--- src/rtl/addsub_serial_seq.sv ---
// Bit-serial add/subtract sequencer. One full-adder cell is reused for WIDTH
// cycles, LSB first. A start/done handshake accepts operands. The result,
// carry-out and signed overflow are registered and held until the next op
// completes.

// Single full-adder cell: the only arithmetic in the datapath.
module addsub_serial_fa (
  input  logic a_i,
  input  logic b_i,
  input  logic c_i,
  output logic s_o,
  output logic c_o
);
  assign s_o = a_i ^ b_i ^ c_i;
  assign c_o = (a_i & b_i) | (a_i & c_i) | (b_i & c_i);
endmodule

module addsub_serial_seq #(
  parameter int WIDTH = 4
) (
  input  logic             clk_i,
  input  logic             rst_i,
  input  logic             start_i,
  input  logic             sub_i,
  input  logic [WIDTH-1:0] a_i,
  input  logic [WIDTH-1:0] b_i,
  output logic             busy_o,
  output logic             done_o,
  output logic [WIDTH-1:0] result_o,
  output logic             cout_o,
  output logic             ovf_o
);

  localparam int CW = $clog2(WIDTH);

  // The last bit index finishes the op. The one before it yields the carry
  // into the MSB, which is needed for signed overflow.
  localparam logic [CW-1:0] CNT_LAST = CW'(WIDTH - 1);
  localparam logic [CW-1:0] CNT_PEN  = CW'(WIDTH - 2);

  localparam logic [1:0] S_IDLE = 2'd0;
  localparam logic [1:0] S_RUN  = 2'd1;
  localparam logic [1:0] S_DONE = 2'd2;

  logic [1:0]       state_q,  state_d;
  logic [WIDTH-1:0] a_sh_q,   a_sh_d;
  logic [WIDTH-1:0] b_sh_q,   b_sh_d;
  logic [WIDTH-1:0] acc_q,    acc_d;
  logic [CW-1:0]    cnt_q,    cnt_d;
  logic             carry_q,  carry_d;
  logic             cmsb_q,   cmsb_d;
  logic [WIDTH-1:0] result_q, result_d;
  logic             cout_q,   cout_d;
  logic             ovf_q,    ovf_d;

  logic fa_s, fa_c;

  // B is inverted on entry for subtraction, so the cell always adds. Its
  // carry-in is seeded with sub to complete the two's complement.
  addsub_serial_fa u_fa (
    .a_i (a_sh_q[0]),
    .b_i (b_sh_q[0]),
    .c_i (carry_q),
    .s_o (fa_s),
    .c_o (fa_c)
  );

  // Next-state: accept in IDLE/DONE, one bit per cycle in RUN, retire on last bit.
  always_comb begin
    state_d  = state_q;
    a_sh_d   = a_sh_q;
    b_sh_d   = b_sh_q;
    acc_d    = acc_q;
    cnt_d    = cnt_q;
    carry_d  = carry_q;
    cmsb_d   = cmsb_q;
    result_d = result_q;
    cout_d   = cout_q;
    ovf_d    = ovf_q;
    case (state_q)
      S_IDLE, S_DONE: begin
        if (start_i) begin
          a_sh_d  = a_i;
          b_sh_d  = b_i ^ {WIDTH{sub_i}};
          acc_d   = '0;
          carry_d = sub_i;
          cmsb_d  = 1'b0;
          cnt_d   = '0;
          state_d = S_RUN;
        end else begin
          state_d = S_IDLE;
        end
      end
      S_RUN: begin
        a_sh_d  = a_sh_q >> 1;
        b_sh_d  = b_sh_q >> 1;
        acc_d   = {fa_s, acc_q[WIDTH-1:1]};
        carry_d = fa_c;
        cnt_d   = cnt_q + 1'b1;
        if (cnt_q == CNT_PEN) cmsb_d = fa_c;
        if (cnt_q == CNT_LAST) begin
          result_d = acc_d;
          cout_d   = fa_c;
          ovf_d    = cmsb_q ^ fa_c;
          state_d  = S_DONE;
        end
      end
      default: state_d = S_IDLE;
    endcase
  end

  // State and datapath registers; reset abandons any in-flight op.
  always_ff @(posedge clk_i or posedge rst_i) begin
    if (rst_i) begin
      state_q  <= S_IDLE;
      a_sh_q   <= '0;
      b_sh_q   <= '0;
      acc_q    <= '0;
      cnt_q    <= '0;
      carry_q  <= 1'b0;
      cmsb_q   <= 1'b0;
      result_q <= '0;
      cout_q   <= 1'b0;
      ovf_q    <= 1'b0;
    end else begin
      state_q  <= state_d;
      a_sh_q   <= a_sh_d;
      b_sh_q   <= b_sh_d;
      acc_q    <= acc_d;
      cnt_q    <= cnt_d;
      carry_q  <= carry_d;
      cmsb_q   <= cmsb_d;
      result_q <= result_d;
      cout_q   <= cout_d;
      ovf_q    <= ovf_d;
    end
  end

  assign busy_o   = (state_q == S_RUN);
  assign done_o   = (state_q == S_DONE);
  assign result_o = result_q;
  assign cout_o   = cout_q;
  assign ovf_o    = ovf_q;

endmodule

--- config.mk ---
export PLATFORM = ihp-sg13g2
export DESIGN_NAME = addsub_serial_seq
export DESIGN_NICKNAME = d
export VERILOG_FILES = /design/src/rtl/addsub_serial_seq.sv
export SDC_FILE = /design/constraint.sdc
export NUM_CORES = 1
export LEC_CHECK = 0
export BUFFER_PORTS_ARGS = -buffer_cell sg13g2_buf_2
export CAP_MARGIN = 20
export CORE_MARGIN = 20
export CORE_UTILIZATION = 48
export CTS_BUF_LIST = sg13g2_buf_16
export DETAILED_ROUTE_END_ITERATION = 8
export HOLD_SLACK_MARGIN = 0.03
export PLACE_DENSITY_LB_ADDON = 0.3
export SLEW_MARGIN = 20
export SYNTH_ARGS = -nofsm -noshare
export SYNTH_HDL_FRONTEND = slang
export SYNTH_HIERARCHICAL = 1
export SYNTH_SLANG_ARGS = --single-unit
--- constraint.sdc ---
create_clock -name clk_i -period 0.9 [get_ports clk_i]
set_input_delay 0.135 -clock clk_i [delete_from_list [all_inputs] [get_ports clk_i]]
set_output_delay 0.135 -clock clk_i [all_outputs]
set_load 0.02 [all_outputs]
# --- Yosys cells after proc, flatten, opt, wreduce, memory -nomap -nowiden ---
# Cells that the tools add are included.
# Widths: inputs -> output; s select.
word_totals:
  register_bits: 24
  inputBits: 12
  out_inout_bits: 8
op_classes:
  add_sub_neg: 1
  n_eq_ne: 7
  n_mux: 16
  bitwise: 9
  n_reduce_logical: 6
op_table:
  columns: ["operator", "count"]
  rows:
  - ["$pmux 4 s2", 3]
  - ["$mux 4", 3]
  - ["$pmux 2 s2", 2]
  - ["$eq 2x2->1 const B", 3]
  - ["$mux 1", 4]
  - ["$mux 2", 2]
  - ["$ne 2x1->1 const B", 2]
  - ["$pmux 1 s2", 2]
  - ["$reduce_and 2->1", 2]
  - ["$xor 4x4->4", 1]
  - ["$and 1x1->1", 3]
  - ["$reduce_and 3->1", 1]
  - ["$xor 1x1->1", 3]
  - ["$add 2x1->2 const B", 1]
  - ["$eq 2x1->1 const B", 1]
  - ["$logic_not 2->1", 1]
  - ["$ne 2x2->1 const B", 1]
  - ["$or 1x1->1", 2]
  - ["$reduce_bool 2->1", 1]
  - ["$reduce_or 2->1", 1]

# --- Longest topological paths before layout ---
# Gate-level depths: netlist of run 1.
logic_depth:
  ltp_word: 5
  depth_mapped: 5
  depth_no_buf: 4

# --- Modules after synthesis ---
# Netlist of run 1, hierarchy kept.
by_module_without_submodules:
  columns: ["module", "instances", "cells_each", "area_each_um2"]
  rows:
  - ["addsub_serial_seq", 1, 88, 1801.4]
  - ["addsub_serial_fa", 1, 5, 52.6]

# --- Least setup slack after synthesis of run 1 ---
# Ideal clock, no wire load.
synth_timing:
  path_kind: "reg-to-reg"
  startpoint: "reg state_q[1]"
  endpoint: "reg cout_q, in the netlist cout_o"
  setup_time_ns: 0.122
  arrival_ns: 0.690
  required_time_ns: 0.778
  setup_slack_ns: 0.088
  path_stages_with_launch: 6
  period_less_slack_ns: 0.812
  cell_sequence: "dfrbpq_1 > nand2b_2 > inv_2 > and2_1 > buf_8 > mux2_1"
synth_between:
  elab_chain_cells: 2
synth_rtl:
  columns: ["element", "line_no", "source"]
  rows:
  - ["start, declared", "45", "logic [1:0] state_q, state_d;"]
  - ["start signal, assigned", "126", "state_q <= state_d;"]
  - ["$eq 2x1->1", "80", "case (state_q)"]
  - ["$reduce_and 2->1 (no source line)", null, null]
  - ["end signal, assigned", "134", "cout_q <= cout_d;"]
  - ["end, declared", "53", "logic cout_q, cout_d;"]
# No other way between the ends.
# A chain may end at the register's enable or synchronous reset.

# --- Worst setup path in the final report of run 1 ---
layout_timing:
  startpoint: "reg state_q[1]"
  endpoint: "out busy_o"
layout_between:
  elab_chain_cells: 1
layout_rtl:
  columns: ["element", "line_no", "source"]
  rows:
  - ["$eq 2x1->1", "139", "assign busy_o = (state_q == S_RUN);"]
  - ["end, declared", "27", "output logic busy_o,"]
# No other way between the ends.

==> metrics.txt, run 1 <==
Reg area 1130 um^2; cts hold-fix bufs 0; port bufs 19; Post-CTS Repair Setup Buffers 0; Max Fclk 1170 MHz; num tapcells 0; setup slack after layout 0.0452 ns; Metal3 WL 1260 um; Placement Rows 15; PD cells 1900 nW/um^2; Metal2 WL 1670 um; Sink Count 23; max-fanout violation count 0; chip height 102 um; clock latency on the worst-skew pair 0.13 ns; Fin Clk Skew 0.00203 ns; drt pass-1 iters 2; CTS tree done; average cell area after synthesis 19.9 um^2; Post-Route WL 2940 um; Hold Path Class input port to register; Leak 92.4 nW; Synth warnings 4; Setup crit start kind register; flops & latches, synth 23; max_slew headroom 93.0%; area of the multi-input gates 633 um^2; WP data arrival 0.72 ns; max incr delay on CP 0.18 ns; final hold vios 0; share of cells above drive strength 1 26.2%; # setup viols final 0; TritonCTS Buffers 5; Vias 712; post-CTS sizing 1; I/O Pins 20; final-stage net count 139; fin crit share 95.0%; global-route wire length before repair 4690 um; worst setup path class register to output pin; layout overhead on the synthesized area 25.2%; gpl congestion 0.515; core area 3510 um^2; drt wl/cell 23.3 um; CP endpoint kind output pin; Starting DRT DRC Count 30; Metal4 Routed Length 6 um; largest net degree at the start of global routing 9; # diodes 0; dpl ws 0.0414 ns; Root Driver buf_16; H-tree depth 2; vias per inst 5.65; total track usage 4.13%; CTS max path bufs 2; antenna-violating nets left 0; fillers 166; status completed; Clock transition at path regs 0.02 ns; crit-path max FO 8; die area 10400 um^2; Die Width 102 um; initial antenna violation count 0; CP max stage cell dfrbpq_1; Worst VDD drop 6.22 mV; total grt overflow 0; Min Clock Period, post-route 0.855 ns; post-DP HPWL 2250 um; net count after synthesis 105; CP required 0.76 ns; RSZ-0062 raised after global routing false; Post-Route Utilization 66.1%; Worst-Margin Slew 0.177 ns; number of max-cap violations 0; Seq/Total Area, Yosys 60.8%; Synth cell types 20; Sum Neg Setup Slack 0 ns; DRC 0; vias in the first global route 778; fin. max-slew vios 0; synthesized instance count 93; crit-path cells nand2b_2, inv_2, buf_4, buf_2; Synth Cell Area 1850 um^2; Initial Utilization 52.8%
==> power by group <==
group / internal (mW) / switching [mW] / total (mW)
combinational: 0.517 / 0.599 / 1.12
sequential: 2.02 / 0.177 / 2.20
clock: 0.811 / 0.296 / 1.11
==> metrics by stage <==
step / std cells / instance area [um^2] / power, mW / hold slack [ns]
2_1_floorplan: 93 / 1850 / 2.93 / 0.231
3_3_place_gp: 120 / 2080 / 3.26 / 0.283
3_5_place_dp: 120 / 2080 / 3.30 / 0.293
4_1_cts: 126 / 2310 / 4.43 / 0.165
5_1_grt: 126 / 2320 / 4.64 / 0.172
6_report: 126 / 2320 / 4.42 / 0.167
==> cell families (layout without fill, tap and decap cells) <==
kind of cell,Yosys count,count (layout),synth area share (%)
AO/OA/AOI/OAI,23,23,11.9
flip-flops,23,23,60.8
AND/OR/NAND/NOR,19,19,9.59
buffers and inverters,14,47,5.38
XOR/XNOR,7,7,5.48
multiplexers,7,7,6.85
==> state kept, by name (all words and copies together), names as in the netlist <==
register	cells
a_sh_q	4
b_sh_q	4
result_o	4
acc_q	3
cnt_q	2
state_q	2
carry_q	1
cmsb_q	1
cout_o	1
ovf_o	1
==> worst max-delay path, delay by kind of cell, from the launching register on <==
| family | cells | cell delay, ns |
|---|---|---|
| buffers and inverters | 3 | 0.29 |
| flip-flops | 1 | 0.18 |
| AND/OR/NAND/NOR | 1 | 0.12 |
==> cells in the mapped netlist <==
master | number | area share [%]
a21oi_1 | 1 | 0.49
dfrbpq_1 | 23 | 61
nor2b_1 | 2 | 0.98
nand2_2 | 1 | 0.59
mux2_1 | 7 | 6.9
o21ai_1 | 15 | 7.3
inv_2 | 1 | 0.39
buf_2 | 1 | 0.49
nand2b_2 | 1 | 0.78
nand3_1 | 4 | 2.0
buf_8 | 1 | 1.3
xor2_1 | 4 | 3.1
a22oi_1 | 7 | 4.1
inv_1 | 11 | 3.2
nand2b_1 | 1 | 0.49
xnor2_1 | 3 | 2.3
and2_1 | 3 | 1.5
nand2_1 | 3 | 1.2
nor2_1 | 2 | 0.78
nand3b_1 | 2 | 1.4
==> path summary, 6_finish.rpt <==
path / startpoint / slack, ns / endpoint / cells after the start
worst max-delay path: state_q[1] / 0.05 / busy_o / 4
worst min register to register: acc_q[1] / 0.30 / acc_q[1] / 2
max in group asynchronous: rst_i / 0.34 / b_sh_q[2] / 3
min in group asynchronous: rst_i / 0.31 / cnt_q[1] / 2
worst max register to register: state_q[1] / 0.05 / b_sh_q[1] / 5
worst min-delay path: a_i[3] / 0.17 / a_sh_q[3] / 3
==> cell usage in the layout, fill, tap and decap left out <==
cell       n
dfrbpq_1  23
buf_2     21
o21ai_1   15
inv_1     12
a22oi_1    7
mux2_1     7
buf_1      6
buf_16     5
nand3_1    4
xor2_1     4
nand2_1    3
xnor2_1    3
nor2b_1    2
and2_1     2
nand3b_1   2
buf_4      2
nand2b_2   1
nand2b_1   1
nand2_2    1
inv_2      1
and2_2     1
nor2_1     1
a21oi_1    1
nor2_2     1
==> final cells by class <==
| class | count | area share [%] |
|---|---|---|
| clock inverter | 1 | 0.234 |
| inverter | 12 | 2.89 |
| clock buffer | 5 | 9.77 |
| sequential | 23 | 48.5 |
| timing repair buffer | 29 | 11.3 |
| multi-input combinational | 56 | 27.3 |
==> per-layer routing <==
| layer | global-route usage (%) | up-vias | share of wire (%) |
|---|---|---|---|
| Metal5 | 0 | - | 0 |
| Metal4 | 0 | 0 | 0.20 |
| Metal3 | 6.36 | 4 | 43 |
| Metal2 | 10.7 | 307 | 57 |
| Metal1 | - | 401 | - |
Note: power is estimated with default switching activity, not from simulation.
==> inputs of run 2 (changes only) <==
--- a/config.mk
+++ b/config.mk
@@ -10,9 +10,11 @@
 export CORE_MARGIN = 20
 export CORE_UTILIZATION = 48
 export CTS_BUF_LIST = sg13g2_buf_16
+export CTS_CLUSTER_DIAMETER = 100
 export DETAILED_ROUTE_END_ITERATION = 8
 export HOLD_SLACK_MARGIN = 0.03
 export PLACE_DENSITY_LB_ADDON = 0.3
+export SETUP_SLACK_MARGIN = 0.2
 export SLEW_MARGIN = 20
 export SYNTH_ARGS = -nofsm -noshare
 export SYNTH_HDL_FRONTEND = slang
==> run 2 against run 1 <==
  * Worst hold slack about the same
  * Critical path depth increased by 2
  * Die area is the same
  * Cell count up 9.5%
  * Design area rose by 11%
  * Wire length grew 23%
==> metrics.txt, run 2 (same netlist as run 1, synthesis figures left out) <==
status completed; Reg area 1130 um^2 (+0.48%); num tapcells 0 (unchanged); CTS max path bufs 2 (unchanged); CP max stage cell dfrbpq_2; fin. max-slew vios 0 (unchanged); Initial Utilization 52.8% (unchanged); number of max-cap violations 0 (unchanged); Die Width 102 um (unchanged); Fin Clk Skew 0.00192 ns (-0.000115 ns); H-tree depth 2 (unchanged); Setup crit start kind register; share of cells above drive strength 1 31.9% (+5.7 points); final-stage net count 149 (+7.2%); Leak 85.9 nW (-7.1%); Sink Count 23 (unchanged); clock latency on the worst-skew pair 0.13 ns (about the same); drt pass-1 iters 4 (+2); Clock transition at path regs 0.02 ns (about the same); dpl cell area 2080 um^2 (unchanged); Hold Startpoint a_i[3]; vias in the first global route 850 (+9.3%); max_slew headroom 91.1% (-1.8 points); Max Fclk 1180 MHz (+0.55%); final hold vios 0 (unchanged); Starting DRT DRC Count 39 (+30%); # setup viols final 0 (unchanged); port bufs 19 (unchanged); WP data arrival 0.85 ns (+0.13 ns); dpl ws 0.0261 ns (-0.0153 ns); reg-to-reg slack, setup 0.05 ns (about the same); antenna-violating nets left 0 (unchanged); fin crit share 94.5% (-0.52 points); die area 10400 um^2 (unchanged); Vias 831 (+17%); max-fanout violation count 0 (unchanged); Worst VDD drop 20.1 mV (+220%); vias per inst 6.02 (+6.6%); global-route wire length before repair 5370 um (+15%); crit-path cells nand2b_2, inv_4, buf_8, buf_1, a22oi_1, o21ai_1; chip height 102 um (unchanged); total track usage 4.80% (+0.67 points); Post-Route WL 3620 um (+23%); Root Driver buf_16; layout overhead on the synthesized area 38.8%; Hold Path Class input port to register; commonest non-fill, non-tap cells in the layout buf_2 (23), dfrbpq_1 (20), o21ai_1 (15); Post-Route Utilization 73.3% (+7.2 points); Placement Rows 15 (unchanged); r2r endpoint carry_q; r2r worst-path depth 6 (+1); Hold EP a_sh_q[3]; max incr delay on CP 0.18 ns (about the same); total power 5.08 mW (+15%); placed insts 120 (unchanged); crit-path max FO 5 (-3); CTS tree done; I/O Pins 20 (unchanged); RSZ-0062 raised after global routing true; largest net degree at the start of global routing 9 (unchanged); Sum Neg Setup Slack 0 ns (unchanged); Worst-Margin Slew 0.222 ns (+0.0459 ns); TritonCTS Buffers 5 (unchanged); initial antenna violation count 0 (unchanged); total grt overflow 0 (unchanged); area of the multi-input gates 639 um^2 (+0.86%); fillers 134 (-19%); hold slack 0.166 ns (-0.0000800 ns); CP endpoint kind register; setup slack after layout 0.0498 ns (+0.00467 ns); # diodes 0 (unchanged); FF-to-FF Start state_q[1]; post-DP HPWL 2250 um (+0.14%); core area 3510 um^2 (unchanged); CP required 0.90 ns (+0.14 ns); DRC 0 (unchanged); most common cell after layout, fill and taps aside buf_2; gpl congestion 0.505 (-2.0%); Worst Hold Depth 3 (unchanged); final design area excluding fillers 2570 um^2 (+11%); worst setup path class register to register; Min Clock Period, post-route 0.850 ns (-0.00467 ns); PD cells 1970 nW/um^2 (+3.7%); drt wl/cell 26.2 um (+12%); Final Instance Count excl. Fillers 138 (+9.5%)
## run 2: timing repair
item                                    in CTS  in global routing
setup buffers                                6                  4
endpoints found under the setup margin      23                 25
pin swaps                                    5                  4
endpoints found under the hold margin        0                  0
gates resized for setup                     14                  8
hold buffers                                 0                  0
## run 2: critical path: cells and delay by family, from the launching register on
family,cells,cell delay [ns]
AO/OA/AOI/OAI,2,0.17
AND/OR/NAND/NOR,1,0.13
flip-flops,1,0.18
buffers and inverters,3,0.23
## run 2: worst max path at each step
| stage | from | end | slack [ns] | cells past startpoint |
|---|---|---|---|---|
| 2_1_floorplan | state_q[1] | cout_o | 0.09 | 5 |
| 3_3_place_gp | cnt_q[0] | cout_o | 0.07 | 3 |
| 3_5_place_dp | state_q[1] | ovf_o | 0.03 | 4 |
| 4_1_cts | state_q[1] | busy_o | 0.09 | 5 |
| 5_1_grt | state_q[1] | a_sh_q[2] | 0.01 | 7 |
| 6_report | state_q[1] | carry_q | 0.05 | 6 |
## run 2: routing by layer
layer   part of all wire [%]  wire length, um  global-route usage, %
Metal5                     0                0                      0
Metal4                   3.0              110                      0
Metal3                    38             1380                   7.11
Metal2                    59             2120                   12.8
## run 2: final cells by class
class / count / share of cell area, %
clock buffer: 5 / 8.81
clock inverter: 3 / 0.634
sequential: 23 / 44.0
inverter: 12 / 2.82
timing repair buffer: 39 / 19.0
multi-input combinational: 56 / 24.8
## run 2: power breakdown
| group | switching [mW] | internal [mW] | total [mW] |
|---|---|---|---|
| Sequential | 0.196 | 2.03 | 2.23 |
| Clock | 0.317 | 0.818 | 1.14 |
| Combinational | 0.761 | 0.956 | 1.72 |
| Total | 1.27 | 3.81 | 5.08 |
==> inputs of run 3 (changes only) <==
--- a/config.mk
+++ b/config.mk
@@ -6,8 +6,8 @@
 export NUM_CORES = 1
 export LEC_CHECK = 0
 export BUFFER_PORTS_ARGS = -buffer_cell sg13g2_buf_2
-export CAP_MARGIN = 20
-export CORE_MARGIN = 20
+export CAP_MARGIN = 0
+export CORE_MARGIN = 25
 export CORE_UTILIZATION = 48
 export CTS_BUF_LIST = sg13g2_buf_16
 export CTS_CLUSTER_DIAMETER = 100
==> run 3 against run 2 <==
  * Critical path depth decreased by 2
  * Wire length is 8.2% lower
  * Setup slack better by 0.025 ns
  * Fmax up 3.0%
  * Die area is 21% higher
  * Critical endpoint is now result_o[2]
  * Sequential share of layout area grew 1.7 points
  * Design area decreased by 3.7%
  * Largest power group unchanged
  * Core utilization is 6.6 points lower
  * First-iteration DRC count is 44% higher
  * Largest cell class unchanged
==> metrics.txt, run 3 (same netlist as run 1, synthesis figures left out) <==
vias per inst 5.85 (-2.8%); total track usage 3.89% (-0.91 points); FF-to-FF Start state_q[1]; number of max-cap violations 0 (unchanged); # diodes 0 (unchanged); final hold vios 0 (unchanged); CP endpoint kind register; Post-Route WL 3320 um (-8.2%); Clock power frac 23.7% (+1.4 points); part of the power in registers 47.1% (+3.2 points); cts hold-fix bufs 0 (unchanged); Starting DRT DRC Count 56 (+44%); vias in the first global route 809 (-4.8%); Vias 796 (-4.2%); gpl congestion 0.488 (-3.4%); worst setup path class register to register; Sink Count 23 (unchanged); initial antenna violation count 0 (unchanged); Hold Startpoint a_i[3]; port bufs 19 (unchanged); setup slack after layout 0.0746 ns (+0.0248 ns); Worst VDD drop 8.53 mV (-58%); share of cells above drive strength 1 31.6% (-0.27 points); CTS max path bufs 2 (unchanged); hold slack 0.169 ns (+0.00204 ns); Max Fclk 1210 MHz (+3.0%); die area 12600 um^2 (+21%); global-route wire length before repair 5230 um (-2.7%); total grt overflow 0 (unchanged); post-DP HPWL 2290 um (+1.7%); Metal2 Use GR 10.7% (-2.2 points); Pint 3.57 mW (-6.1%); Root Driver buf_16; fillers 168 (+25%); TritonCTS Buffers 5 (unchanged); num tapcells 0 (unchanged); GRT Max-Usage Layer Metal2; Sum Neg Setup Slack 0 ns (unchanged); I/O Pins 20 (unchanged); Worst-Margin Slew 0.228 ns (+0.00543 ns); commonest non-fill, non-tap cells in the layout buf_2 (21), dfrbpq_1 (19), o21ai_1 (15); dpl ws 0.0289 ns (+0.00279 ns); Comb pwr share 29.2% (-4.6 points); Initial Utilization 49.9% (-2.9 points); drt pass-1 iters 4 (unchanged); status completed; Die Width 112 um (+9.8%); fin crit share 91.7% (-2.8 points); final-stage net count 147 (-1.3%); drt wl/cell 24.4 um (-6.8%); layout overhead on the synthesized area 33.8%; fin. max-slew vios 0 (unchanged); Setup crit start kind register; Placement Rows 16 (+1); Worst Hold Depth 3 (unchanged); clock latency on the worst-skew pair 0.13 ns (about the same); crit-path max FO 7 (+2); Fin Clk Skew 0.00128 ns (-0.000637 ns); r2r endpoint result_o[2]; most common cell after layout, fill and taps aside buf_2; Hold EP a_sh_q[3]; antenna-violating nets left 0 (unchanged); Hold Path Class input port to register; DRC 0 (unchanged); PD cells 1900 nW/um^2 (-3.5%); Leak 100 nW (+17%); WP data arrival 0.84 ns (about the same); total power 4.72 mW (-7.1%); switching power 1.15 mW (-9.8%); Metal4 usage 0% (unchanged); max-fanout violation count 0 (unchanged); CTS tree done; H-tree depth 2 (unchanged); Clock transition at path regs 0.02 ns (about the same); CP required 0.91 ns (about the same); max_slew headroom 90.9% (-0.22 points); reg-to-reg slack, setup 0.07 ns (+0.02 ns); sw frac 24.3% (-0.75 points); Metal3 Track Usage GR 5.51% (-1.6 points); Min Clock Period, post-route 0.825 ns (-0.0248 ns); RSZ-0062 raised after global routing true; r2r worst-path depth 4 (-2); # setup viols final 0 (unchanged); largest net degree at the start of global routing 9 (unchanged); chip height 112 um (+9.8%); core area 3720 um^2 (+5.8%)
-- run 3: changes by cell type in the layout (fill, tap and decap cells not counted), sizes merged --
cell	previous run	this run
buf	44	42
-- run 3: layer usage --
metal   routed length (um)  share of wire (%)  up-vias
Metal5                   0                  0        -
Metal4                  27               0.81        0
Metal3                1390                 42        6
Metal1                   -                  -      427
Metal2                1910                 57      363
-- run 3: worst max-delay path, stage by stage, from the launching register on --
cell      delay [ns]
dfrbpq_2        0.18
nand2b_2        0.13
inv_4           0.05
and2_2          0.17
mux2_1          0.18
-- run 3: cell type report --
cell class / instances / area, um^2 / share of cell area [%]
multi-input combinational: 56 / 642 / 25.9
clock inverter: 3 / 16.3 / 0.658
inverter: 12 / 72.6 / 2.93
timing repair buffer: 37 / 388 / 15.7
sequential: 23 / 1130 / 45.7
clock buffer: 5 / 227 / 9.14
-- run 3: what timing repair did --
action                     4_1_cts  5_1_grt
gates resized for setup         12        8
pin swaps                        2        2
setup buffers                    7        2
setup endpoints to repair       21       25
-- run 3: worst max path at each step --
stage / from / end
after floorplan: state_q[1] / cout_o
after global placement: state_q[1] / cout_o
after detailed placement: state_q[1] / result_o[3]
after CTS: state_q[1] / result_o[2]
after global routing: cnt_q[1] / result_o[2]
final: state_q[1] / result_o[2]
-- run 3: power groups by stage --
stage / registers [mW] / logic [mW] / clock network [mW]
global route: 2.27 / 1.51 / 1.17
finish: 2.22 / 1.38 / 1.12
global placement: 2.20 / 1.04 / 0
detailed placement: 2.22 / 1.05 / 0
CTS: 2.22 / 1.31 / 1.13
floorplan: 2.24 / 0.703 / 0
-- run 3: metrics by stage --
stage / instance area (um^2) / cells / utilization, %
floorplan: 1860 / 93 / -
global placement: 2070 / 119 / 55.6
detailed placement: 2070 / 119 / 55.6
CTS: 2430 / 134 / 65.5
global route: 2480 / 136 / 66.7
finish: 2480 / 136 / 66.7
